===== config.mk =====
export PLATFORM = ihp-sg13g2
export DESIGN_NAME = disp_scan_n_flat
export DESIGN_NICKNAME = d
export VERILOG_FILES = /design/src/rtl/disp_scan_n_pkg.sv /design/src/rtl/disp_scan_n_if.sv /design/src/rtl/disp_scan_n_seg7_decode.sv /design/src/rtl/disp_scan_n.sv /design/src/flat_wrapper.sv
export SDC_FILE = /design/constraint.sdc
export NUM_CORES = 1
export LEC_CHECK = 0
export BUFFER_PORTS_ARGS = -buffer_cell sg13g2_buf_1
export CAP_MARGIN = 5
export CORE_ASPECT_RATIO = 1.4
export CORE_MARGIN = 25
export CORE_UTILIZATION = 45
export DETAILED_ROUTE_END_ITERATION = 7
export GPL_TIMING_DRIVEN = 1
export PLACE_DENSITY = 0.74
export SYNTH_ARGS = -nofsm -noshare
export SYNTH_HDL_FRONTEND = slang
export SYNTH_SLANG_ARGS = --single-unit

===== constraint.sdc =====
create_clock -name clk -period 4.6 [get_ports clk]
set_input_delay 0.92 -clock clk [delete_from_list [all_inputs] [get_ports clk]]
set_output_delay 0.92 -clock clk [all_outputs]
set_load 0.01 [all_outputs]

===== src/rtl/disp_scan_n_pkg.sv =====
// Shared constants for the multiplexed seven-segment scanner: segment bit
// positions, the blank pattern and the hex-to-segment table (active-low).
package disp_pkg;

  localparam int unsigned SEG_W  = 8;
  localparam int unsigned SEG_A  = 0;
  localparam int unsigned SEG_B  = 1;
  localparam int unsigned SEG_C  = 2;
  localparam int unsigned SEG_D  = 3;
  localparam int unsigned SEG_E  = 4;
  localparam int unsigned SEG_F  = 5;
  localparam int unsigned SEG_G  = 6;
  localparam int unsigned SEG_DP = 7;

  localparam logic [SEG_W-1:0] SEG_BLANK = 8'hFF;

  // Index = hex value; dp bit (bit 7) is 1 (off) in every entry.
  localparam logic [SEG_W-1:0] HEX_SEG [16] = '{
    8'hC0, 8'hF9, 8'hA4, 8'hB0, 8'h99, 8'h92, 8'h82, 8'hF8,
    8'h80, 8'h90, 8'h88, 8'h83, 8'hC6, 8'hA1, 8'h86, 8'h8E
  };

  function automatic logic [SEG_W-1:0] hex_to_seg(input logic [3:0] nib);
    return HEX_SEG[nib];
  endfunction

endpackage


===== src/rtl/disp_scan_n_if.sv =====
// Bundle of user-side data/control and board-side AN/SEGMENT pins for the scanner.
interface disp_scan_n_if #(
  parameter int unsigned N_DIGITS = 4
);

  logic [4*N_DIGITS-1:0] data_in;
  logic [N_DIGITS-1:0]   dp_in;
  logic [N_DIGITS-1:0]   en_mask;
  logic                  lz_blank;
  logic                  load;
  logic                  load_ack;
  logic                  frame_start;
  logic [N_DIGITS-1:0]   AN;
  logic [7:0]            SEGMENT;

  modport master (
    output data_in, dp_in, en_mask, lz_blank, load,
    input  load_ack, frame_start, AN, SEGMENT
  );

  modport slave (
    input  data_in, dp_in, en_mask, lz_blank, load,
    output load_ack, frame_start, AN, SEGMENT
  );

endinterface


===== src/rtl/disp_scan_n_seg7_decode.sv =====
// Combinational hex + dp + blank to active-low segment pattern.
module seg7_decode
  import disp_pkg::*;
(
  input  logic [3:0]       nibble_i,
  input  logic             dp_i,
  input  logic             blank_i,
  output logic [SEG_W-1:0] seg_c_o
);

  always_comb begin
    seg_c_o         = hex_to_seg(nibble_i);
    seg_c_o[SEG_DP] = ~dp_i;
    if (blank_i) seg_c_o = SEG_BLANK;
  end

endmodule


===== src/rtl/disp_scan_n.sv =====
// N-digit multiplexed seven-segment driver with double-buffered loads committed
// at frame wrap, per-digit enable/dp and live leading-zero blanking.
module disp_scan_n
  import disp_pkg::*;
#(
  parameter int unsigned N_DIGITS = 4,
  parameter int unsigned PRESCALE = 50000
) (
  input  logic          clk,
  input  logic          rst_n,
  disp_scan_n_if.slave  bus
);

  localparam int unsigned IW = (N_DIGITS > 1) ? $clog2(N_DIGITS) : 1;
  localparam int unsigned PW = $clog2(PRESCALE);
  localparam int unsigned DW = 4 * N_DIGITS;

  logic [PW-1:0]       presc_q, presc_d;
  logic [IW-1:0]       idx_q, idx_d;
  // Enables are held as disable bits so the reset value (0) lights every digit.
  logic [DW-1:0]       act_data_q, act_data_d, stg_data_q, stg_data_d;
  logic [N_DIGITS-1:0] act_dp_q, act_dp_d, stg_dp_q, stg_dp_d;
  logic [N_DIGITS-1:0] act_dis_q, act_dis_d, stg_dis_q, stg_dis_d;
  logic                pending_q, pending_d;
  logic                wrap_q, commit_q;
  logic                load_ack_q, frame_start_q;
  logic [N_DIGITS-1:0] an_q, an_d;
  logic [SEG_W-1:0]    seg_q;

  logic                tc, wrap, commit;
  logic [N_DIGITS-1:0] dark_all;
  logic                seen_nz;
  logic [3:0]          cur_nib;
  logic                cur_dp, cur_dark;
  logic [SEG_W-1:0]    seg_c;

  // Scan timing, staging and commit.
  always_comb begin
    tc         = (presc_q == PW'(PRESCALE - 1));
    wrap       = tc && (idx_q == IW'(N_DIGITS - 1));
    commit     = wrap && pending_q;
    presc_d    = tc ? '0 : presc_q + PW'(1);
    idx_d      = idx_q;
    if (tc) idx_d = wrap ? '0 : idx_q + IW'(1);

    act_data_d = act_data_q;
    act_dp_d   = act_dp_q;
    act_dis_d  = act_dis_q;
    if (commit) begin
      act_data_d = stg_data_q;
      act_dp_d   = stg_dp_q;
      act_dis_d  = stg_dis_q;
    end

    stg_data_d = stg_data_q;
    stg_dp_d   = stg_dp_q;
    stg_dis_d  = stg_dis_q;
    if (bus.load) begin
      stg_data_d = bus.data_in;
      stg_dp_d   = bus.dp_in;
      stg_dis_d  = ~bus.en_mask;
    end
    // A load coinciding with commit stays pending for the following frame.
    pending_d  = bus.load || (pending_q && !commit);
  end

  // Dark mask: disabled digits, plus leading zeros scanned from the top.
  always_comb begin
    seen_nz  = 1'b0;
    dark_all = '0;
    for (int i = int'(N_DIGITS) - 1; i >= 0; i--) begin
      if (!act_dis_q[i] && (act_data_q[4*i +: 4] != 4'h0)) seen_nz = 1'b1;
      dark_all[i] = act_dis_q[i] || (bus.lz_blank && !seen_nz && (i != 0));
    end
  end

  always_comb begin
    cur_nib  = act_data_q[{idx_q, 2'b00} +: 4];
    cur_dp   = act_dp_q[idx_q];
    cur_dark = dark_all[idx_q];
    an_d     = cur_dark ? '1 : ~(N_DIGITS'(1) << idx_q);
  end

  seg7_decode u_dec (
    .nibble_i (cur_nib),
    .dp_i     (cur_dp),
    .blank_i  (cur_dark),
    .seg_c_o  (seg_c)
  );

  always_ff @(posedge clk or negedge rst_n) begin
    if (!rst_n) begin
      presc_q       <= '0;
      idx_q         <= '0;
      act_data_q    <= '0;
      act_dp_q      <= '0;
      act_dis_q     <= '0;
      stg_data_q    <= '0;
      stg_dp_q      <= '0;
      stg_dis_q     <= '0;
      pending_q     <= 1'b0;
      wrap_q        <= 1'b0;
      commit_q      <= 1'b0;
      load_ack_q    <= 1'b0;
      frame_start_q <= 1'b0;
      an_q          <= '1;
      seg_q         <= SEG_BLANK;
    end else begin
      presc_q       <= presc_d;
      idx_q         <= idx_d;
      act_data_q    <= act_data_d;
      act_dp_q      <= act_dp_d;
      act_dis_q     <= act_dis_d;
      stg_data_q    <= stg_data_d;
      stg_dp_q      <= stg_dp_d;
      stg_dis_q     <= stg_dis_d;
      pending_q     <= pending_d;
      wrap_q        <= wrap;
      commit_q      <= commit;
      load_ack_q    <= commit_q;
      frame_start_q <= wrap_q;
      an_q          <= an_d;
      seg_q         <= seg_c;
    end
  end

  assign bus.AN          = an_q;
  assign bus.SEGMENT     = seg_q;
  assign bus.load_ack    = load_ack_q;
  assign bus.frame_start = frame_start_q;

endmodule


===== src/flat_wrapper.sv =====
// flat-port wrapper written by rule: the top's interface ports become plain ports
module disp_scan_n_flat import disp_pkg::*;
#(
  parameter int unsigned N_DIGITS = 4,
  parameter int unsigned PRESCALE = 50000
)
  (clk, rst_n, bus_data_in, bus_dp_in, bus_en_mask, bus_lz_blank, bus_load, bus_load_ack, bus_frame_start, bus_AN, bus_SEGMENT);
  disp_scan_n_if #(.N_DIGITS(N_DIGITS)) bus_i ();
  input  logic clk;
  input  logic rst_n;
  input wire logic [$bits(bus_i.data_in)-1:0] bus_data_in;
  input wire logic [$bits(bus_i.dp_in)-1:0] bus_dp_in;
  input wire logic [$bits(bus_i.en_mask)-1:0] bus_en_mask;
  input wire logic [$bits(bus_i.lz_blank)-1:0] bus_lz_blank;
  input wire logic [$bits(bus_i.load)-1:0] bus_load;
  output wire logic [$bits(bus_i.load_ack)-1:0] bus_load_ack;
  output wire logic [$bits(bus_i.frame_start)-1:0] bus_frame_start;
  output wire logic [$bits(bus_i.AN)-1:0] bus_AN;
  output wire logic [$bits(bus_i.SEGMENT)-1:0] bus_SEGMENT;
  assign bus_i.data_in = bus_data_in;
  assign bus_i.dp_in = bus_dp_in;
  assign bus_i.en_mask = bus_en_mask;
  assign bus_i.lz_blank = bus_lz_blank;
  assign bus_i.load = bus_load;
  assign bus_load_ack = bus_i.load_ack;
  assign bus_frame_start = bus_i.frame_start;
  assign bus_AN = bus_i.AN;
  assign bus_SEGMENT = bus_i.SEGMENT;
  disp_scan_n #(.N_DIGITS(N_DIGITS), .PRESCALE(PRESCALE)) u_core (.clk(clk), .rst_n(rst_n), .bus(bus_i));
endmodule

# Yosys cells after proc, flatten, opt, wreduce, memory -nomap -nowiden
# Memories as Yosys holds them, arrays and structs flattened.
# Cells that the tools add are included.
# Widths: inputs -> output; s select.
[word_totals]
romBits = 128
input_bits = 28
mem_count = 1
reg_bits = 83
out_inout_bits = 14
[mem_list]
columns = ["memory", "depth", "width", "rd", "rd_ports_with_merged_regs", "wr", "line_no", "source"]
rows = [
  ["(name not given)", 16, 8, 1, 0, 0, "disp_scan_n_pkg.sv:24", "return HEX_SEG[nib];"],
]
[classes]
shift = 2
bitwise_logic = 4
n_reduce_logical = 23
magnitude_cmp = 2
n_mux = 13
eq_ne = 2
addsub = 2
[op_table]
columns = ["operator", "count"]
rows = [
  ["$add 16x1->16 const B", 1],
  ["$eq 16x16->1 const B", 1],
  ["$mux 16", 1],
  ["$shiftx 16x5->4", 1],
  ["$mux 7", 2],
  ["$reduce_bool 4->1", 3],
  ["$logic_and 1x1->1", 9],
  ["$mux 8", 1],
  ["$not 4->4", 2],
  ["$logic_not 1->1", 7],
  ["$ge 5x5->1 const B", 1],
  ["$mux 1", 5],
  ["$not 4->5", 1],
  ["$bmux 1 s2", 2],
  ["$logic_or 1x1->1", 4],
  ["$mux 4", 1],
  ["$shl 1x2->4 const A", 1],
  ["$lt 2x3->1 const B", 1],
  ["$add 2x1->2 const B", 1],
  ["$eq 2x2->1 const B", 1],
  ["$mux 2", 1],
  ["$not 1->1", 1],
]

# Depth between registers and ports, before layout
# Gate-level depths: netlist (run 1).
[logic_depth]
ltp_word = 11
ltp_mapped = 8
depth_no_buf = 5

# By module
# A second synthesis (run 1) with hierarchy kept.
[hier_totals]
hier_cells = 290
hier_area_um2 = 6617.1
[by_module_without_submodules]
columns = ["module", "seq_area_each_um2", "n_inst", "area_each_um2", "cells_each"]
rows = [
  ["disp_scan_n", 4066.1, 1, 6120.0, 246],
  ["seg7_decode", 0.0, 1, 497.1, 44],
]

# Worst setup path after synthesis (run 1)
# No wires, ideal clock.
[synth_timing]
kind = "input-to-reg"
from = "input port bus_lz_blank"
to = "register u_core.seg_q[1], in the netlist u_core.bus.SEGMENT[1]"
path_stages = 5
arrival_time_ps = 1472
slack_ps = 3010
path_cell_list = "o21ai_1 o21ai_1 a221oi_1 buf_1 and3_1"
[synth_via]
elab_chain_cells = 5
word_cells_on_any_way = 9
cone_classes = "mux: 3; reduce/logical: 6"
[synth_lines]
columns = ["element", "line_no", "source"]
rows = [
  ["start, declared", "flat_wrapper.sv:14", "input wire logic [$bits(bus_i.lz_blank)-1:0] bus_lz_blank;"],
  ["$logic_and 1x1->1", "disp_scan_n.sv:73", "dark_all[i] = act_dis_q[i] || (bus.lz_blank && !seen_nz && (i != 0));"],
  ["$logic_or 1x1->1", "disp_scan_n.sv:73", ""],
  ["$bmux 1 s2 (*)", "disp_scan_n.sv:80", "cur_dark = dark_all[idx_q];"],
  ["$mux 1 (implied by the code) (*)", "disp_scan_n.sv:80", ""],
  ["$mux 8 (*)", "disp_scan_n_seg7_decode.sv:14", "if (blank_i) seg_c_o = SEG_BLANK;"],
  ["end signal, assigned", "disp_scan_n.sv:123", "seg_q <= seg_c;"],
  ["end, declared", "disp_scan_n.sv:28", "logic [SEG_W-1:0] seg_q;"],
]
# Every way passes the cells marked *; elsewhere a longest branch is shown, timed or not. The select of a mux whose other input is x is not followed.
# A chain may end at the register's enable or synchronous reset.

# Final worst setup path (run 1)
[layout_timing]
from = "register u_core.presc_q[0]"
to = "register u_core.act_data_q[0]"
[layout_via]
elab_chain_cells = 3
[layout_lines]
columns = ["element", "line_no", "source"]
rows = [
  ["start, declared", "disp_scan_n.sv:18", "logic [PW-1:0] presc_q, presc_d;"],
  ["start signal, assigned", "disp_scan_n.sv:109", "presc_q <= presc_d;"],
  ["$eq 16x16->1", "disp_scan_n.sv:39", "tc = (presc_q == PW'(PRESCALE - 1));"],
  ["$logic_and 1x1->1", "disp_scan_n.sv:40", "wrap = tc && (idx_q == IW'(N_DIGITS - 1));"],
  ["$logic_and 1x1->1", "disp_scan_n.sv:41", "commit = wrap && pending_q;"],
  ["end signal, assigned", "disp_scan_n.sv:111", "act_data_q <= act_data_d;"],
  ["end, declared", "disp_scan_n.sv:21", "logic [DW-1:0] act_data_q, act_data_d, stg_data_q, stg_data_d;"],
]
# Every way passes these cells.

==> results.json, run 1 <==
{
  "antenna_cells": 0,
  "avgRoutedWirePerCell_um": 25.1,
  "drt-initial-drc-count": 91,
  "route.detailed.drc": 0,
  "synthFlopType": "dfrbpq_1",
  "nets": 381,
  "cts_root_buf": "buf_8",
  "num_rows": 37,
  "slew_viol_final": 0,
  "routed.top_layer": "Metal4",
  "grt_setup_unrepaired": "false",
  "dpl.hpwl_mm": 7.01,
  "r2r_cells": 8,
  "setup-tns-final_ns": 0,
  "die_w_um": 152,
  "firstDrtPassIters": 4,
  "hp-class": "reg2reg",
  "drv_fanout": 1,
  "grt_pass1_wl_mm": 14.6,
  "synthTopCellsByArea": "dfrbpq_1, mux2_1, mux4_1",
  "io_buffers": 41,
  "cts_tree": "done",
  "synthTopCellsByCount": "dfrbpq_1, mux2_1, inv_1",
  "worstPathArrival_ns": 2.42,
  "synth_top_area_frac": 0.617,
  "crit_path_start_kind": "flop",
  "cts_buffer_depth": 2,
  "h-tree-depth": 4,
  "synth.distinct_cells": 29,
  "fin_crit_sh": 0.489,
  "clock-skew-final_ns": 0.00700,
  "holdBufCountCts": 0,
  "area_growth_syn_to_layout_pct": 16.0,
  "synth_cells": 282,
  "r2r_start": "u_core.presc_q[0]",
  "crit_type": "reg2reg",
  "violations": "max-fanout violations",
  "crit_required_ns": 4.78,
  "power_density_nw_per_um2": 232,
  "n_tap_cell": 0,
  "cts-resized-gates": 0,
  "yosys.area.top_type": "dfrbpq_1",
  "grt_pass1_vias": 2254,
  "ant_nets": 0,
  "syn-num-nets": 310,
  "peakVddDrop_mv": 1.65,
  "yosysMostFrequentCell": "dfrbpq_1",
  "status": "finished with violations",
  "yosysWarningCount": 1,
  "grt_max_degree": 17,
  "worst_slew_pin_slew_ns": 0.406,
  "die_area_um2": 29400,
  "cp-startpoint": "u_core.presc_q[0]",
  "fmax_ghz": 0.445,
  "syn-cell-area_um2": 6590,
  "cp_max_fo": 8,
  "cts_sinks": 83,
  "clkLatencyLatePin_ns": 0.30,
  "via_per_inst": 5.77,
  "grtUsageTotal": 0.0454,
  "avgSynthCellArea_um2": 23.4,
  "maxSlewHeadroom": 0.838,
  "timing.final.hold_violations": 0,
  "hold_path.startpoint": "u_core.wrap_q",
  "core_area_um2": 14200,
  "start_util": 0.463,
  "drv_cap": 0,
  "ios": 42,
  "critPathCaptureType": "flop",
  "gp_congestion": 0.497,
  "dpl_worst_slack_ns": 2.34,
  "clk_pin_slew_worst_paths_ns": 0.03,
  "wl_metal4_um": 127,
  "antenna_found_initial": 0,
  "fin_ws_ns": 2.35,
  "wirelength_mm": 9.14,
  "period_needed_ns": 2.25,
  "die_h_um": 193,
  "wl_metal3_mm": 3.94,
  "drt-metal2-wl_mm": 5.07,
  "setup_viol": 0,
  "synth_seq_cells": 83,
  "cts_buffers": 17,
  "yosysSeqAreaShare": 0.617,
  "drive_gt1_frac": 0.0659,
  "fillCellCount": 751,
  "globalRouteOverflowTotal": 0,
  "leakagePower_uw": 0.463,
  "whs_path_depth": 0,
  "num_vias": 2102,
  "cts_setup_buffers": 0
}
-- per-stage QoR --
stage | instances | util | hold WS, ns | power [uW] | cell area (um^2)
floorplan | 282 | - | 0.184 | 1010 | 6590
global placement | 334 | 0.480 | 0.187 | 1030 | 6830
detailed placement | 334 | 0.480 | 0.185 | 1030 | 6830
CTS | 364 | 0.537 | 0.204 | 1790 | 7650
global route | 364 | 0.537 | 0.206 | 1830 | 7650
finish | 364 | 0.537 | 0.196 | 1780 | 7650
-- cell type report --
class                   instances  area, um^2  share of cell area
repair buffers                 65         472              0.0617
clock inverters                13        70.8             0.00925
multi-input cells             164        2170               0.284
flip-flops and latches         83        4070               0.532
inverters                      22         120              0.0157
clock buffers                  17         749              0.0980
-- registers in the layout, summed over array words and instances, names as in the netlist --
| register | flops |
|---|---|
| u_core.act_data_q | 16 |
| u_core.presc_q | 16 |
| u_core.stg_data_q | 16 |
| u_core.bus.SEGMENT | 8 |
| u_core.act_dis_q | 4 |
| u_core.act_dp_q | 4 |
| u_core.bus.AN | 4 |
| u_core.stg_dis_q | 4 |
| u_core.stg_dp_q | 4 |
| u_core.idx_q | 2 |
| u_core.bus.frame_start | 1 |
| u_core.bus.load_ack | 1 |
| u_core.commit_q | 1 |
| u_core.pending_q | 1 |
| u_core.wrap_q | 1 |
-- power breakdown --
group | total [uW] | switching, uW | internal [uW]
clock network | 755 | 226 | 528
logic | 33.1 | 16.6 | 16.5
registers | 988 | 6.97 | 981
-- worst paths after layout --
path | slack (ns) | endpoint
min in group asynchronous | 0.88 | u_core.presc_q[0]
hold / removal | 0.20 | u_core.bus.frame_start
setup / recovery | 2.35 | u_core.act_data_q[0]
setup reg to reg | 2.35 | u_core.act_data_q[0]
hold reg to reg | 0.20 | u_core.bus.frame_start
max in group asynchronous | 2.76 | u_core.bus.AN[0]
-- metal layers --
layer   up-vias  track usage
Metal1     1180            -
Metal2      896        0.120
Metal3       26       0.0676
Metal4        0     0.000626
Metal5        -            0
-- worst max-delay path: stages (launching register included) --
cell and delay (ns):
dfrbpq_1 0.22, nand4_1 0.35, nor4_2 0.18, and3_1 0.20, and4_1 0.29, buf_1 0.22
buf_1 0.22, buf_1 0.23, mux2_2 0.22
-- layout by cell type (no fill, tap or decap), types with 2 or more instances in the layout --
cell / count
o21ai_1: 10
mux4_1: 5
mux2_2: 5
and3_1: 4
buf_16: 16
mux2_1: 41
or2_1: 2
nand2b_1: 6
inv_1: 35
nor2_1: 16
nor3_1: 8
buf_1: 65
nor4_2: 2
a21oi_1: 6
xnor2_1: 12
nand3_1: 3
xor2_1: 5
dfrbpq_1: 83
nand2_1: 15
nand4_1: 2
or4_1: 2
nor4_1: 3
and2_1: 7
nor2b_1: 6
-- kinds of logic after synthesis --
group | share of synthesized area
xor gates and xnor gates | 0.0374
and+or+nand+nor | 0.109
buffers and inverters | 0.0539
DFF | 0.617
muxes | 0.157
AOI/OAI and AO/OA | 0.0259
Note: power is estimated with default switching activity, not from simulation.
==> run 2, diff against run 1 <==
--- a/config.mk
+++ b/config.mk
@@ -12,7 +12,7 @@
 export CORE_UTILIZATION = 45
 export DETAILED_ROUTE_END_ITERATION = 7
 export GPL_TIMING_DRIVEN = 1
-export PLACE_DENSITY = 0.74
+export PLACE_DENSITY = 0.77
 export SYNTH_ARGS = -nofsm -noshare
 export SYNTH_HDL_FRONTEND = slang
 export SYNTH_SLANG_ARGS = --single-unit
==> constraint.sdc (replaced) <==
create_clock -name clk -period 1.9 [get_ports clk]
set_input_delay 0.38 -clock clk [delete_from_list [all_inputs] [get_ports clk]]
set_output_delay 0.38 -clock clk [all_outputs]
set_load 0.01 [all_outputs]
==> results.json, run 2 (synthesized netlist as in run 1, its figures left out) <==
{
  "die_h_um": 193,
  "holdPathEnd": "u_core.bus.frame_start",
  "power_density_nw_per_um2": 561,
  "ant_nets": 0,
  "layout.cells.non_filler": 369,
  "grtUsageTotal": 0.0486,
  "crit_required_ns": 2.07,
  "num_rows": 37,
  "hold_path.startpoint": "u_core.wrap_q",
  "final_common_cell": "dfrbpq_1",
  "wirelength_mm": 9.77,
  "via_per_inst": 5.93,
  "setup_viol": 0,
  "cts_setup_buffers": 0,
  "fmax_ghz": 0.612,
  "gr-usage-metal4": 0.000469,
  "violations": "max-fanout violations",
  "peakVddDrop_mv": 3.04,
  "grt_pass1_wl_mm": 15.5,
  "area_growth_syn_to_layout_pct": 16.7,
  "maxSlewHeadroom": 0.815,
  "drv_fanout": 1,
  "reg_top3": "u_core.act_data_q (16), u_core.presc_q (16), u_core.stg_data_q (16)",
  "cts_root_buf": "buf_8",
  "dpl.hpwl_mm": 7.45,
  "timing.rr.end": "u_core.act_dis_q[3]",
  "drv_cap": 0,
  "cp_max_fo": 8,
  "avgRoutedWirePerCell_um": 26.5,
  "grt_pass1_vias": 2317,
  "timing.final.hold_violations": 0,
  "status": "finished with violations",
  "period_needed_ns": 1.64,
  "cts_tree": "done",
  "r2r_start": "u_core.presc_q[0]",
  "die_area_um2": 29400,
  "hp-class": "reg2reg",
  "worstPathArrival_ns": 1.81,
  "die_w_um": 152,
  "clock-skew-final_ns": 0.00878,
  "grt_setup_unrepaired": "false",
  "cts_buffer_depth": 2,
  "globalRouteOverflowTotal": 0,
  "firstDrtPassIters": 4,
  "drt-initial-drc-count": 108,
  "start_util": 0.463,
  "holdBufCountCts": 0,
  "nets": 386,
  "leakagePower_uw": 0.462,
  "use_metal3": 0.0673,
  "use_metal2": 0.135,
  "drive_gt1_frac": 0.0678,
  "gp_congestion": 0.489,
  "crit_type": "reg2reg",
  "num_vias": 2188,
  "io_buffers": 41,
  "cts-resized-gates": 0,
  "r2r_slack_ns": 0.26,
  "fin_crit_sh": 0.861,
  "clk_pin_slew_worst_paths_ns": 0.03,
  "core_area_um2": 14200,
  "clkLatencyLatePin_ns": 0.30,
  "dp.cells": 339,
  "whs_path_depth": 0,
  "cts_sinks": 83,
  "cts_buffers": 17,
  "final_cell_mix": "dfrbpq_1, buf_1, mux2_1, inv_1",
  "crit_path_start_kind": "flop",
  "worst_slew_pin_slew_ns": 0.465,
  "setup-tns-final_ns": 0,
  "critPathCaptureType": "flop",
  "r2r_cells": 6,
  "globalRoute.busiestLayer": "Metal2",
  "n_tap_cell": 0,
  "fillCellCount": 747,
  "route.detailed.drc": 0,
  "antenna_found_initial": 0,
  "slew_viol_final": 0,
  "final_util": 0.541,
  "grt_max_degree": 17,
  "ios": 42,
  "h-tree-depth": 4,
  "antenna_cells": 0
}
## run 2: worst max-delay path: stages, from the launching register on
cell and delay, ns:
dfrbpq_1 0.22, nand4_1 0.18, nor4_2 0.16, and3_1 0.20, and4_1 0.29, buf_1 0.24, mux2_2 0.22
## run 2: cell type report
type                       count  area, um^2  area share
sequential                    83        4070       0.529
multi-input combinational    164        2170       0.282
clock buffer                  17         749      0.0974
timing repair buffer          70         515      0.0670
inverter                      22         120      0.0156
clock inverter                13        70.8     0.00920
## run 2: worst max path at each step
stage	start	to	slack [ns]
after floorplan	u_core.presc_q[0]	u_core.act_data_q[12]	0.40
after global placement	u_core.presc_q[0]	u_core.act_data_q[1]	0.35
after detailed placement	u_core.presc_q[0]	u_core.act_data_q[3]	0.29
after CTS	u_core.presc_q[0]	u_core.act_dis_q[3]	0.26
after global routing	u_core.presc_q[0]	u_core.act_data_q[1]	0.16
final	u_core.presc_q[0]	u_core.act_dis_q[3]	0.26
## run 2: metal layers
metal / part of all wire / wire [um]
Metal2: 0.59 / 5730
Metal3: 0.40 / 3870
Metal4: 0.017 / 168
Metal5: 0 / 0
## run 2: power by group
part           switching (uW)  internal, uW
Sequential               18.2          2370
Clock                     560          1280
Combinational            41.3          41.4
## run 2: per-stage QoR
| stage | hold WS, ns | setup WS, ns | power, uW | area, um^2 |
|---|---|---|---|---|
| floorplan | 0.184 | 0.397 | 2440 | 6590 |
| global placement | 0.186 | 0.349 | 2490 | 6870 |
| detailed placement | 0.189 | 0.286 | 2500 | 6870 |
| CTS | 0.213 | 0.258 | 4340 | 7690 |
| global route | 0.214 | 0.160 | 4420 | 7690 |
| finish | 0.203 | 0.265 | 4310 | 7690 |
==> run 3, diff against run 2 <==
--- a/config.mk
+++ b/config.mk
@@ -8,11 +8,11 @@
 export BUFFER_PORTS_ARGS = -buffer_cell sg13g2_buf_1
 export CAP_MARGIN = 5
 export CORE_ASPECT_RATIO = 1.4
-export CORE_MARGIN = 25
-export CORE_UTILIZATION = 45
+export CORE_MARGIN = 24
+export CORE_UTILIZATION = 52
 export DETAILED_ROUTE_END_ITERATION = 7
 export GPL_TIMING_DRIVEN = 1
-export PLACE_DENSITY = 0.77
+export PLACE_DENSITY = 0.78
 export SYNTH_ARGS = -nofsm -noshare
 export SYNTH_HDL_FRONTEND = slang
 export SYNTH_SLANG_ARGS = --single-unit
==> results.json, run 3 (synthesized netlist as in run 1, its figures left out) <==
{
  "status": "finished with violations",
  "violations": "max-fanout violations",
  "drt-initial-drc-count": 86,
  "final_cell_mix": "dfrbpq_1, buf_1, mux2_1, inv_1",
  "clkLatencyLatePin_ns": 0.33,
  "dpl.hpwl_mm": 6.91,
  "r2r_start": "u_core.presc_q[0]",
  "gp_congestion": 0.478,
  "timing.rr.end": "u_core.act_data_q[0]",
  "whs_path_depth": 2,
  "fmax_ghz": 0.646,
  "globalRouteOverflowTotal": 0,
  "grt_max_degree": 17,
  "clock-skew-final_ns": 0.00362,
  "die_w_um": 143,
  "holdBufCountCts": 0,
  "setup-tns-final_ns": 0,
  "h-tree-depth": 4,
  "period_needed_ns": 1.55,
  "n_tap_cell": 0,
  "fin_crit_sh": 0.814,
  "route.detailed.drc": 0,
  "ios": 42,
  "num_rows": 34,
  "reg_top3": "u_core.act_data_q (16), u_core.presc_q (16), u_core.stg_data_q (16)",
  "peakVddDrop_mv": 3.68,
  "cts_buffer_depth": 2,
  "cts_root_buf": "buf_4",
  "drive_gt1_frac": 0.0647,
  "grt_pass1_wl_mm": 14.1,
  "cts-resized-gates": 0,
  "area_growth_syn_to_layout_pct": 11.4,
  "critPathCaptureType": "flop",
  "ant_nets": 0,
  "cp_max_fo": 8,
  "worstPathArrival_ns": 1.76,
  "drv_cap": 0,
  "via_per_inst": 5.70,
  "antenna_found_initial": 0,
  "crit_path_start_kind": "flop",
  "slew_viol_final": 0,
  "die_h_um": 181,
  "crit_required_ns": 2.12,
  "holdPathEnd": "u_core.stg_dis_q[1]",
  "hold_path.startpoint": "bus_en_mask[1]",
  "cts_buffers": 17,
  "wirelength_mm": 8.69,
  "leakagePower_uw": 0.348,
  "timing.final.hold_violations": 0,
  "die_area_um2": 25900,
  "cts_sinks": 83,
  "core_area_um2": 12200,
  "whs_ns": 0.189,
  "io_buffers": 41,
  "grt_setup_unrepaired": "false",
  "r2r_cells": 6,
  "antenna_cells": 0,
  "clk_pin_slew_worst_paths_ns": 0.03,
  "cts_tree": "done",
  "cts_setup_buffers": 0,
  "wl_metal4_um": 91,
  "slowest_delay_ns": 0.25,
  "worst_slew_pin_slew_ns": 0.467,
  "r2r_slack_ns": 0.35,
  "nets": 388,
  "drv_fanout": 1,
  "final_common_cell": "dfrbpq_1",
  "num_vias": 2116,
  "hp-class": "in2reg",
  "crit_type": "reg2reg",
  "grt_pass1_vias": 2239,
  "grtUsageTotal": 0.0499,
  "path_cells": "nand4_1 > nor4_2 > and3_1 > and4_1 > buf_1 > mux2_2",
  "setup_viol": 0,
  "wl_metal3_mm": 3.70,
  "start_util": 0.540,
  "maxSlewHeadroom": 0.814,
  "power_density_nw_per_um2": 484,
  "firstDrtPassIters": 4,
  "crit_path_top_delay_cell": "and4_1",
  "avgRoutedWirePerCell_um": 23.4,
  "drt-metal2-wl_mm": 4.90
}
## run 3: layer usage
metal   track usage  vias up  part of all wire
Metal1            -     1198                 -
Metal2        0.124      897              0.56
Metal3       0.0792       21              0.43
Metal4            0        0             0.010
Metal5            0        -                 0
## run 3: area by class of cell
type | instances | area [um^2]
Inverter | 22 | 120
Fill cell | 602 | 4870
Multi-Input combinational cell | 164 | 2170
Timing Repair Buffer | 72 | 523
Sequential cell | 83 | 4070
Clock buffer | 17 | 392
Clock inverter | 13 | 70.8
## run 3: power breakdown
part	internal (uW)	switching (uW)
registers	2370	17.4
logic	41.3	39.2
clock network	655	431
## run 3: worst max-delay path by stage
stage / to / from
6_report: u_core.act_data_q[0] / u_core.presc_q[0]
5_1_grt: u_core.act_data_q[0] / u_core.presc_q[0]
4_1_cts: u_core.act_data_q[0] / u_core.presc_q[0]
3_5_place_dp: u_core.act_data_q[0] / u_core.presc_q[0]
3_3_place_gp: u_core.act_dis_q[3] / u_core.presc_q[0]
2_1_floorplan: u_core.act_data_q[12] / u_core.presc_q[0]
## run 3: critical path: cells and delay by family, from the launching register on
kind	cells	cell delay (ns)
simple gates	4	0.76
flops	1	0.23
buf+inv	1	0.22
mux	1	0.22
## run 3: stage by stage
step           setup WS (ns)  cell area (um^2)   util  total power [uW]  std cells
2_1_floorplan          0.397              6590      -              2440        282
4_1_cts                0.318              7340  0.601              3580        371
6_report               0.353              7340  0.601              3560        371
3_5_place_dp           0.329              6880  0.563              2490        341
3_3_place_gp           0.408              6880  0.563              2490        341
5_1_grt                0.214              7340  0.601              3670        371
